File: src/rtl/itr_ctrl_pkg.sv
// rtl/itr_ctrl_pkg.sv - shared FSM encoding and permutation-select helpers for the transform input controller
package itr_ctrl_pkg;

  localparam int PERM_W = 4;

  localparam logic [1:0] ST_IDLE = 2'd0;
  localparam logic [1:0] ST_RUN  = 2'd1;
  localparam logic [1:0] ST_GAP  = 2'd2;
  localparam logic [1:0] ST_FIN  = 2'd3;

  // Lane rotation advances one step per column and one per pass, wrapping at 16 lanes.
  function automatic logic [PERM_W-1:0] perm_sel(input logic [3:0] col, input logic [2:0] pass);
    return col + {1'b0, pass};
  endfunction

endpackage

File: src/rtl/itr_ctrl_if.sv
// rtl/itr_ctrl_if.sv - control/status bundle between the transform sequencer and its host
interface itr_ctrl_if;
  import itr_ctrl_pkg::*;

  logic              START;
  logic              STALL;
  logic              SEL_ITR;
  logic [PERM_W-1:0] SEL_PERMR;
  logic              VALID;
  logic [2:0]        PASS;
  logic [3:0]        COL;
  logic              BUSY;
  logic              DONE;

  modport master (
    output START, STALL,
    input  SEL_ITR, SEL_PERMR, VALID, PASS, COL, BUSY, DONE
  );

  modport slave (
    input  START, STALL,
    output SEL_ITR, SEL_PERMR, VALID, PASS, COL, BUSY, DONE
  );
endinterface

File: src/rtl/itr_ctrl.sv
// rtl/itr_ctrl.sv - multi-pass column sequencer driving input-interface source select and lane rotation
module itr_ctrl
  import itr_ctrl_pkg::*;
#(
  parameter int N_COL   = 16,
  parameter int N_PASS  = 3,
  parameter int GAP_CYC = 2
) (
  input  logic      CLK,
  input  logic      RSTn,
  itr_ctrl_if.slave bus
);

  localparam logic [3:0] COL_LAST  = 4'(N_COL - 1);
  localparam logic [2:0] PASS_LAST = 3'(N_PASS - 1);
  localparam logic [3:0] GAP_LOAD  = 4'(GAP_CYC - 1);

  logic [1:0] state;
  logic [3:0] gap_cnt;

  always_ff @(posedge CLK or negedge RSTn) begin
    if (!RSTn) begin
      state         <= ST_IDLE;
      gap_cnt       <= '0;
      bus.SEL_ITR   <= 1'b0;
      bus.SEL_PERMR <= '0;
      bus.VALID     <= 1'b0;
      bus.PASS      <= '0;
      bus.COL       <= '0;
      bus.BUSY      <= 1'b0;
      bus.DONE      <= 1'b0;
    end else begin
      bus.VALID <= 1'b0;
      bus.DONE  <= 1'b0;
      case (state)
        ST_IDLE: begin
          if (bus.START) begin
            state         <= ST_RUN;
            bus.BUSY      <= 1'b1;
            bus.VALID     <= 1'b1;
            bus.PASS      <= '0;
            bus.COL       <= '0;
            bus.SEL_ITR   <= 1'b0;
            bus.SEL_PERMR <= '0;
          end
        end
        ST_RUN: begin
          // A stall only suppresses VALID; position and selects stay frozen.
          if (!bus.STALL) begin
            if (bus.COL == COL_LAST) begin
              if (bus.PASS == PASS_LAST) begin
                state    <= ST_FIN;
                bus.DONE <= 1'b1;
              end else begin
                state   <= ST_GAP;
                gap_cnt <= GAP_LOAD;
              end
            end else begin
              bus.COL       <= bus.COL + 4'd1;
              bus.VALID     <= 1'b1;
              bus.SEL_PERMR <= perm_sel(bus.COL + 4'd1, bus.PASS);
            end
          end
        end
        ST_GAP: begin
          if (gap_cnt == 4'd0) begin
            state         <= ST_RUN;
            bus.VALID     <= 1'b1;
            bus.PASS      <= bus.PASS + 3'd1;
            bus.COL       <= '0;
            bus.SEL_ITR   <= 1'b1;
            bus.SEL_PERMR <= perm_sel(4'd0, bus.PASS + 3'd1);
          end else begin
            gap_cnt <= gap_cnt - 4'd1;
          end
        end
        default: begin
          state    <= ST_IDLE;
          bus.BUSY <= 1'b0;
          bus.PASS <= '0;
          bus.COL  <= '0;
        end
      endcase
    end
  end

endmodule
File: src/flat_wrapper.sv
// flat-port wrapper written by rule: the top's interface ports become plain ports
module itr_ctrl_flat import itr_ctrl_pkg::*;
#(
  parameter int N_COL   = 16,
  parameter int N_PASS  = 3,
  parameter int GAP_CYC = 2
)
  (CLK, RSTn, bus_START, bus_STALL, bus_SEL_ITR, bus_SEL_PERMR, bus_VALID, bus_PASS, bus_COL, bus_BUSY, bus_DONE);
  itr_ctrl_if bus_i ();
  input  logic CLK;
  input  logic RSTn;
  input wire logic [$bits(bus_i.START)-1:0] bus_START;
  input wire logic [$bits(bus_i.STALL)-1:0] bus_STALL;
  output wire logic [$bits(bus_i.SEL_ITR)-1:0] bus_SEL_ITR;
  output wire logic [$bits(bus_i.SEL_PERMR)-1:0] bus_SEL_PERMR;
  output wire logic [$bits(bus_i.VALID)-1:0] bus_VALID;
  output wire logic [$bits(bus_i.PASS)-1:0] bus_PASS;
  output wire logic [$bits(bus_i.COL)-1:0] bus_COL;
  output wire logic [$bits(bus_i.BUSY)-1:0] bus_BUSY;
  output wire logic [$bits(bus_i.DONE)-1:0] bus_DONE;
  assign bus_i.START = bus_START;
  assign bus_i.STALL = bus_STALL;
  assign bus_SEL_ITR = bus_i.SEL_ITR;
  assign bus_SEL_PERMR = bus_i.SEL_PERMR;
  assign bus_VALID = bus_i.VALID;
  assign bus_PASS = bus_i.PASS;
  assign bus_COL = bus_i.COL;
  assign bus_BUSY = bus_i.BUSY;
  assign bus_DONE = bus_i.DONE;
  itr_ctrl #(.N_COL(N_COL), .N_PASS(N_PASS), .GAP_CYC(GAP_CYC)) u_core (.CLK(CLK), .RSTn(RSTn), .bus(bus_i));
endmodule
File: config.mk
export PLATFORM = ihp-sg13g2
export DESIGN_NAME = itr_ctrl_flat
export DESIGN_NICKNAME = d
export VERILOG_FILES = /design/src/rtl/itr_ctrl_pkg.sv /design/src/rtl/itr_ctrl_if.sv /design/src/rtl/itr_ctrl.sv /design/src/flat_wrapper.sv
export SDC_FILE = /design/constraint.sdc
export NUM_CORES = 1
export LEC_CHECK = 0
export BUFFER_PORTS_ARGS = -buffer_cell sg13g2_buf_2
export CAP_MARGIN = 20
export CORE_AREA = 20 20 83 86
export CTS_CLUSTER_DIAMETER = 100
export DETAILED_ROUTE_END_ITERATION = 6
export DIE_AREA = 0 0 103 106
export PLACE_DENSITY = 0.85
export SETUP_SLACK_MARGIN = 0.15
export SLEW_MARGIN = 0
export SYNTH_ARGS = -nofsm -noshare
export SYNTH_HDL_FRONTEND = slang
export SYNTH_SLANG_ARGS = --single-unit
File: constraint.sdc
create_clock -name CLK -period 1.8 [get_ports CLK]
set_input_delay 0.18 -clock CLK [delete_from_list [all_inputs] [get_ports CLK]]
set_output_delay 0.18 -clock CLK [all_outputs]
set_load 0.005 [all_outputs]
==> results.ini, run 1 <==
[timing]
rsz0062_at_grt = no
final_max_slew_viol_count = 0
holdWs_ns = 0.158
finalHoldViolCount = 0
worst_pin_slew_ns = 0.296
relSlewSlack = 0.882
finalSetupTns_ns = 0
period_minus_slack_ns = 1.35
setup_violations = 0
fin_ws_ns = 0.450
finClkSkew_ns = 0.0133
post-route-period-util = 0.750
max_freq_ghz = 0.741
drv_fanout = 0

[power_and_ir_drop]
power_mw = 1.61
powerDensity_nw_per_um2 = 699
p_switching_uw = 491
leakage_nw = 99.4
p_int_mw = 1.12
p_seq_frac = 0.563
p_sw_frac = 0.305
vdd_ir_drop_max_mv = 5.13
pwr-share-comb = 0.337
p_clk_frac = 0.100

[finish]
n_antenna_cell = 0
final_cells = 158
drive_gt1_frac = 0.158
area_growth_pct = 8.63
final_cell_mix = buf_2 (23), dfrbpq_1 (21), o21ai_1 (18), inv_1 (12)
nets = 161
nFillCells = 217
mostFrequentLayoutCell = buf_2

[outcome]
status = finished, final reports clean

[cts]
root_buffer = buf_2
cts_buffers = 5
postCtsSetupBuffers = 0
cts_tree = done
clockBufferDepth = 2
cts_hold_buf = 0
clock_latency_ns = 0.20
clk_pin_slew_worst_paths_ns = 0.07
cts_resized = 0
cts.sinks = 21
htreeDepth = 2

[drt]
drt-initial-drc-count = 71
drt-vias-per-instance = 6.42
drt_wl_total_um = 3640
ant_nets = 0
wl_per_cell_um = 23.0
dr.pass1.iters = 4
vias = 1014
drc = 0

[die]
die_width_um = 103
num_io_pins = 19
die-area_um2 = 10900
coreArea_um2 = 3770
std_cell_rows = 16
fp.dieH_um = 106
tap_cells = 0
initial_core_util = 0.563

[worst_setup_path]
r2r_end = u_core.bus.SEL_PERMR[2]$_DFFE_PN0P_
r2r_start = u_core.bus.COL[2]$_DFFE_PN0P_
ff2ff_path_depth = 5
r2r_slack_ns = 0.45
crit_fanout = 8
worst_ep_required_time_ns = 1.88
cp-start-kind = flop
critPathCaptureType = flop
path_class = flop to flop
arrival_ns = 1.43

[global_routing]
grt_max_degree = 9
grt_pass1_vias = 1019
globalRouteOverflowTotal = 0
antenna_found_initial = 0
grt_first_pass_wirelength_um = 5980
grtUsageTotal = 0.0498

[place]
dp_slack_ns = 0.503
hpwl_um = 2890
port_buffers = 18
gp_routability_congestion = 0.486
dp_cells = 150

[synthesis]
ys_seq_elements = 21
ys_top_cells_by_area = dfrbpq_1 (48%), o21ai_1 (7.7%), xnor2_1 (4.8%)
seq_area_frac_synth = 0.485
synth_top_area_cell = dfrbpq_1
syn_avg_cell_area_um2 = 16.1
synth_cell_types = 26
syn-cell-area_um2 = 2120
ys_warn_count = 1
synthCells = 132
synth_fp_nets = 136
synth_top_area_frac = 0.485

[worst_hold_path]
min_delay_worst_endpoint = u_core.bus.DONE$_DFF_PN0_
min_path_cells = 2
hp-start = bus_STALL
hp-class = input pin to flop

[run]
drv_cap = 0

## power by group through the flow
| stage | combinational, mW | clock [mW] | sequential, mW |
|---|---|---|---|
| 6_report | 0.543 | 0.162 | 0.907 |
| 4_1_cts | 0.547 | 0.168 | 0.908 |
| 3_5_place_dp | 0.544 | 0 | 0.920 |
| 5_1_grt | 0.611 | 0.189 | 0.921 |
| 2_1_floorplan | 0.423 | 0 | 0.899 |
| 3_3_place_gp | 0.518 | 0 | 0.911 |
## through the flow
step	utilization	area, um^2
floorplan	-	2120
global placement	0.595	2240
detailed placement	0.595	2240
CTS	0.611	2310
global route	0.611	2310
finish	0.611	2310
## area by class of cell
cell class / instances / area (um^2) / share of cell area
Clock buffer: 5 / 45.4 / 0.0197
Clock inverter: 3 / 16.3 / 0.00708
Inverter: 9 / 49.0 / 0.0212
Multi-Input combinational cell: 96 / 960 / 0.416
Sequential cell: 21 / 1030 / 0.446
Timing Repair Buffer: 24 / 207 / 0.0897
## cells by family (layout without fill, tap and decap cells)
group	after synthesis	in the layout	synth area share
xor gates and xnor gates	9	9	0.0615
buffers and inverters	15	41	0.0633
DFF	21	21	0.485
muxes	1	1	0.00940
AOI/OAI and AO/OA	39	39	0.185
and+or+nand+nor	47	47	0.197
## worst max-delay path by stage
stage	startpoint	end	slack, ns	depth (start not counted)
3_5_place_dp	u_core.bus.COL[2]$_DFFE_PN0P_	u_core.bus.SEL_PERMR[2]$_DFFE_PN0P_	0.50	5
5_1_grt	u_core.bus.COL[2]$_DFFE_PN0P_	u_core.bus.SEL_PERMR[2]$_DFFE_PN0P_	0.31	5
6_report	u_core.bus.COL[2]$_DFFE_PN0P_	u_core.bus.SEL_PERMR[2]$_DFFE_PN0P_	0.45	5
2_1_floorplan	u_core.bus.COL[0]$_DFFE_PN0P_	u_core.gap_cnt[1]$_DFFE_PN0P_	0.64	6
4_1_cts	u_core.bus.COL[2]$_DFFE_PN0P_	u_core.bus.SEL_PERMR[2]$_DFFE_PN0P_	0.46	5
3_3_place_gp	u_core.state[0]$_DFFE_PN0P_	u_core.bus.SEL_PERMR[2]$_DFFE_PN0P_	0.54	5
## cells in the mapped netlist
cell      instances
nor2b_1           5
nand2_1           8
a21o_1            6
a21oi_1          10
inv_1             9
mux2_2            1
dfrbpq_1         21
o21ai_1          18
xor2_1            2
nand3_1           2
nor4_1            2
nor2_1           10
a221oi_1          2
nor3_1            6
and2_1            1
nand3b_1          1
nand2b_1          5
or2_1             2
xnor2_1           7
buf_1             3
a22oi_1           3
buf_16            1
nor2b_2           1
nand4_1           1
buf_2             2
and3_1            3
## critical path, stage by stage, from the launching register on
cell and delay (ns):
dfrbpq_1 0.29, nand4_1 0.29, nand3b_1 0.24, a21o_1 0.25, nor2b_1 0.14, a21oi_1 0.03
## sequential cells by signal, summed over array words and instances (netlist names)
name                  cells
u_core.bus.COL            4
u_core.bus.SEL_PERMR      4
u_core.gap_cnt            4
u_core.bus.PASS           3
u_core.state              2
u_core.bus.BUSY           1
u_core.bus.DONE           1
u_core.bus.SEL_ITR        1
u_core.bus.VALID          1
## per-layer routing
| layer | wire length, um | up-vias | track usage |
|---|---|---|---|
| Metal1 | - | 522 | - |
| Metal2 | 2030 | 466 | 0.140 |
| Metal3 | 1500 | 26 | 0.0698 |
| Metal4 | 114 | 0 | 0 |
| Metal5 | 0 | - | 0 |
Note: power is estimated with default switching activity, not from simulation.
==> run 2: changes to the inputs <==
--- a/config.mk
+++ b/config.mk
@@ -5,13 +5,14 @@
 export SDC_FILE = /design/constraint.sdc
 export NUM_CORES = 1
 export LEC_CHECK = 0
+export ABC_AREA = 1
 export BUFFER_PORTS_ARGS = -buffer_cell sg13g2_buf_2
 export CAP_MARGIN = 20
 export CORE_AREA = 20 20 83 86
 export CTS_CLUSTER_DIAMETER = 100
 export DETAILED_ROUTE_END_ITERATION = 6
 export DIE_AREA = 0 0 103 106
-export PLACE_DENSITY = 0.85
+export PLACE_DENSITY = 0.83
 export SETUP_SLACK_MARGIN = 0.15
 export SLEW_MARGIN = 0
 export SYNTH_ARGS = -nofsm -noshare
==> constraint.sdc (replaced) <==
create_clock -name CLK -period 1.29 [get_ports CLK]
set_input_delay 0.129 -clock CLK [delete_from_list [all_inputs] [get_ports CLK]]
set_output_delay 0.129 -clock CLK [all_outputs]
set_load 0.005 [all_outputs]
==> results.ini, run 2 <==
[die]
std_cell_rows = 16  ; unchanged
die_width_um = 103  ; unchanged
die-area_um2 = 10900  ; unchanged
initial_core_util = 0.541  ; -0.0216
tap_cells = 0  ; unchanged
num_io_pins = 19  ; unchanged
coreArea_um2 = 3770  ; unchanged
fp.dieH_um = 106  ; unchanged

[timing]
final_max_slew_viol_count = 0  ; unchanged
relSlewSlack = 0.911  ; +0.0287
max_freq_ghz = 0.900  ; +21%
worst_pin_slew_ns = 0.224  ; -0.0720 ns
drv_fanout = 0  ; unchanged
setup_violations = 0  ; unchanged
period_minus_slack_ns = 1.11  ; -0.239 ns
fin_ws_ns = 0.179  ; -0.271 ns
finalHoldViolCount = 0  ; unchanged
finalSetupTns_ns = 0  ; unchanged
finClkSkew_ns = 0.00375  ; -0.00953 ns
rsz0062_at_grt = no
holdWs_ns = 0.0769  ; -0.0812 ns
post-route-period-util = 0.861  ; +0.111

[finish]
n_antenna_cell = 0  ; unchanged
nets = 193  ; +20%
multi_input_area_um2 = 914  ; -4.7%
fin_area_um2 = 2470  ; +7.3%
final_cell_mix = nand2_1 (36), buf_2 (24), inv_1 (20), buf_1 (20), dfrbpq_1 (14)
nFillCells = 192  ; -12%
regArea_um2 = 1040  ; +1.2%
drive_gt1_frac = 0.279  ; +0.121
area_growth_pct = 21.2
mostFrequentLayoutCell = nand2_1
top_regs = u_core.bus.COL (4), u_core.bus.SEL_PERMR (4), u_core.gap_cnt (4)

[worst_hold_path]
hp-class = input pin to flop
hp-start = bus_STALL
min_path_cells = 2  ; unchanged
min_delay_worst_endpoint = u_core.bus.DONE$_DFF_PN0_

[cts]
clock_latency_ns = 0.19  ; about the same
cts_tree = done
clk_pin_slew_worst_paths_ns = 0.07  ; about the same
cts.sinks = 21  ; unchanged
cts_hold_buf = 0  ; unchanged
cts_buffers = 5  ; unchanged
htreeDepth = 2  ; unchanged
clockBufferDepth = 2  ; unchanged
root_buffer = buf_2

[worst_setup_path]
cp_common_cell = nand2_1
crit_fanout = 7  ; -1
path_class = flop to flop
r2r_slack_ns = 0.18  ; -0.27 ns
cp_slowest_cell = dfrbpq_2
r2r_end = u_core.gap_cnt[2]$_DFFE_PN0P_
path_cells = nand3_1 > buf_4 > nor2_2 > nand2_1 > nand2_1 > nand2_2 > inv_1 > o21ai_1 > a21o_1
slowest_delay_ns = 0.23  ; -0.06 ns
cp-start-kind = flop
ff2ff_path_depth = 9  ; +4
cpLargestDelayFamily = simple AND/OR/NAND/NOR gates
r2r_start = u_core.bus.COL[0]$_DFFE_PN0P_
arrival_ns = 1.19  ; -0.24 ns
crit_buf_inv = 2  ; +2
worst_ep_required_time_ns = 1.37  ; -0.51 ns
critPathCaptureType = flop

[synthesis]
synth_cell_types = 22  ; -15%
synth-main-ff-cell = dfrbpq_1
synth_common_cells = nand2_1 (37), dfrbpq_1 (21), inv_1 (18)
seq_area_frac_synth = 0.504  ; +0.0194
ys_warn_count = 1  ; unchanged
ys_seq_elements = 21  ; unchanged
synth_top_area_cell = dfrbpq_1
ys_top_cells_by_area = dfrbpq_1 (50%), nand2_1 (13%), o21ai_1 (4.9%)
synth_most_common_cell = nand2_1
synth_top_area_frac = 0.504  ; +0.0194
synth_fp_nets = 146  ; +7.4%
syn-cell-area_um2 = 2040  ; -3.8%
syn_avg_cell_area_um2 = 14.4  ; -11%
synthCells = 142  ; +7.6%

[run]
drv_cap = 0  ; unchanged

[global_routing]
antenna_found_initial = 0  ; unchanged
grt_first_pass_wirelength_um = 5810  ; -2.9%
grt_pass1_vias = 980  ; -3.8%
grtUsageTotal = 0.0482  ; -0.00164
globalRouteOverflowTotal = 0  ; unchanged
grt_max_degree = 9  ; unchanged

[power_and_ir_drop]
p_clk_frac = 0.112  ; +0.012
p_sw_frac = 0.287  ; -0.0176
powerDensity_nw_per_um2 = 816  ; +17%
p_switching_uw = 579  ; +18%
p_int_mw = 1.44  ; +28%
p_seq_frac = 0.581  ; +0.018
vdd_ir_drop_max_mv = 7.02  ; +37%
leakage_nw = 94.8  ; -4.6%
pwr-share-comb = 0.307  ; -0.030

[drt]
dr.pass1.iters = 4  ; unchanged
drt-initial-drc-count = 78  ; +9.9%
drc = 0  ; unchanged
wirelength_metal2_um = 2080  ; +2.8%
wl_per_cell_um = 21.6  ; -6.3%
top_layer = Metal4
wl_metal3_um = 1700  ; +13%
drt-vias-per-instance = 5.87  ; -8.5%
drt_wl_total_um = 4100  ; +13%
wl_metal4_um = 317  ; +180%
ant_nets = 0  ; unchanged
vias = 1116  ; +10%

[place]
dp_slack_ns = 0.142  ; -0.360 ns
hpwl_um = 2820  ; -2.2%
place_area_um2 = 2220  ; -1.1%
gp_routability_congestion = 0.491  ; +1.0%
port_buffers = 18  ; unchanged

[outcome]
status = finished, final reports clean

-- run 2: power groups by stage --
| stage | clock, mW | combinational [mW] | sequential [mW] |
|---|---|---|---|
| 2_1_floorplan | 0 | 0.345 | 1.17 |
| 3_3_place_gp | 0 | 0.514 | 1.17 |
| 3_5_place_dp | 0 | 0.535 | 1.18 |
| 4_1_cts | 0.226 | 0.546 | 1.17 |
| 5_1_grt | 0.256 | 0.702 | 1.19 |
| 6_report | 0.226 | 0.620 | 1.17 |
-- run 2: area by class of cell --
cell class | count | share of cell area
Timing Repair Buffer | 40 | 0.134
Multi-Input combinational cell | 100 | 0.370
Inverter | 21 | 0.0506
Clock inverter | 3 | 0.00660
Sequential cell | 21 | 0.421
Clock buffer | 5 | 0.0183
-- run 2: metal layers --
| metal | global-route usage | vias up |
|---|---|---|
| Metal1 | - | 559 |
| Metal2 | 0.130 | 499 |
| Metal3 | 0.0718 | 58 |
| Metal4 | 0 | 0 |
| Metal5 | 0 | - |
-- run 2: worst max path at each step --
| stage | cells past startpoint | startpoint | slack, ns | end |
|---|---|---|---|---|
| 2_1_floorplan | 9 | u_core.bus.COL[0]$_DFFE_PN0P_ | 0.30 | u_core.gap_cnt[1]$_DFFE_PN0P_ |
| 3_3_place_gp | 9 | u_core.bus.COL[0]$_DFFE_PN0P_ | 0.17 | u_core.gap_cnt[1]$_DFFE_PN0P_ |
| 3_5_place_dp | 9 | u_core.bus.COL[0]$_DFFE_PN0P_ | 0.14 | u_core.gap_cnt[1]$_DFFE_PN0P_ |
| 4_1_cts | 9 | u_core.gap_cnt[0]$_DFFE_PN0P_ | 0.17 | u_core.bus.SEL_PERMR[3]$_DFFE_PN0P_ |
| 5_1_grt | 10 | u_core.state[1]$_DFFE_PN0P_ | 0.1 | u_core.bus.COL[3]$_DFFE_PN0P_ |
| 6_report | 9 | u_core.bus.COL[0]$_DFFE_PN0P_ | 0.18 | u_core.gap_cnt[2]$_DFFE_PN0P_ |
-- run 2: cell families (layout without fill, tap and decap cells) --
group	after synthesis	in the layout	synth area share
buffers and inverters	21	69	0.0604
AND/OR/NAND/NOR	77	77	0.322
XOR/XNOR	2	2	0.0142
AO/OA/AOI/OAI	21	21	0.0995
flip-flops	21	21	0.504
-- run 2: repair_timing --
item                                    4_1_cts  5_1_grt
resized for setup                             1       12
setup buffers                                 2       18
pin swaps                                     1        9
endpoints found under the setup margin        3       14
-- run 2: through the flow --
step / total power, mW / utilization / std cells
after global placement: 1.69 / 0.588 / 162
after CTS: 1.94 / 0.609 / 172
after floorplan: 1.52 / - / 142
after detailed placement: 1.72 / 0.588 / 162
after global routing: 2.15 / 0.656 / 190
final: 2.02 / 0.656 / 190
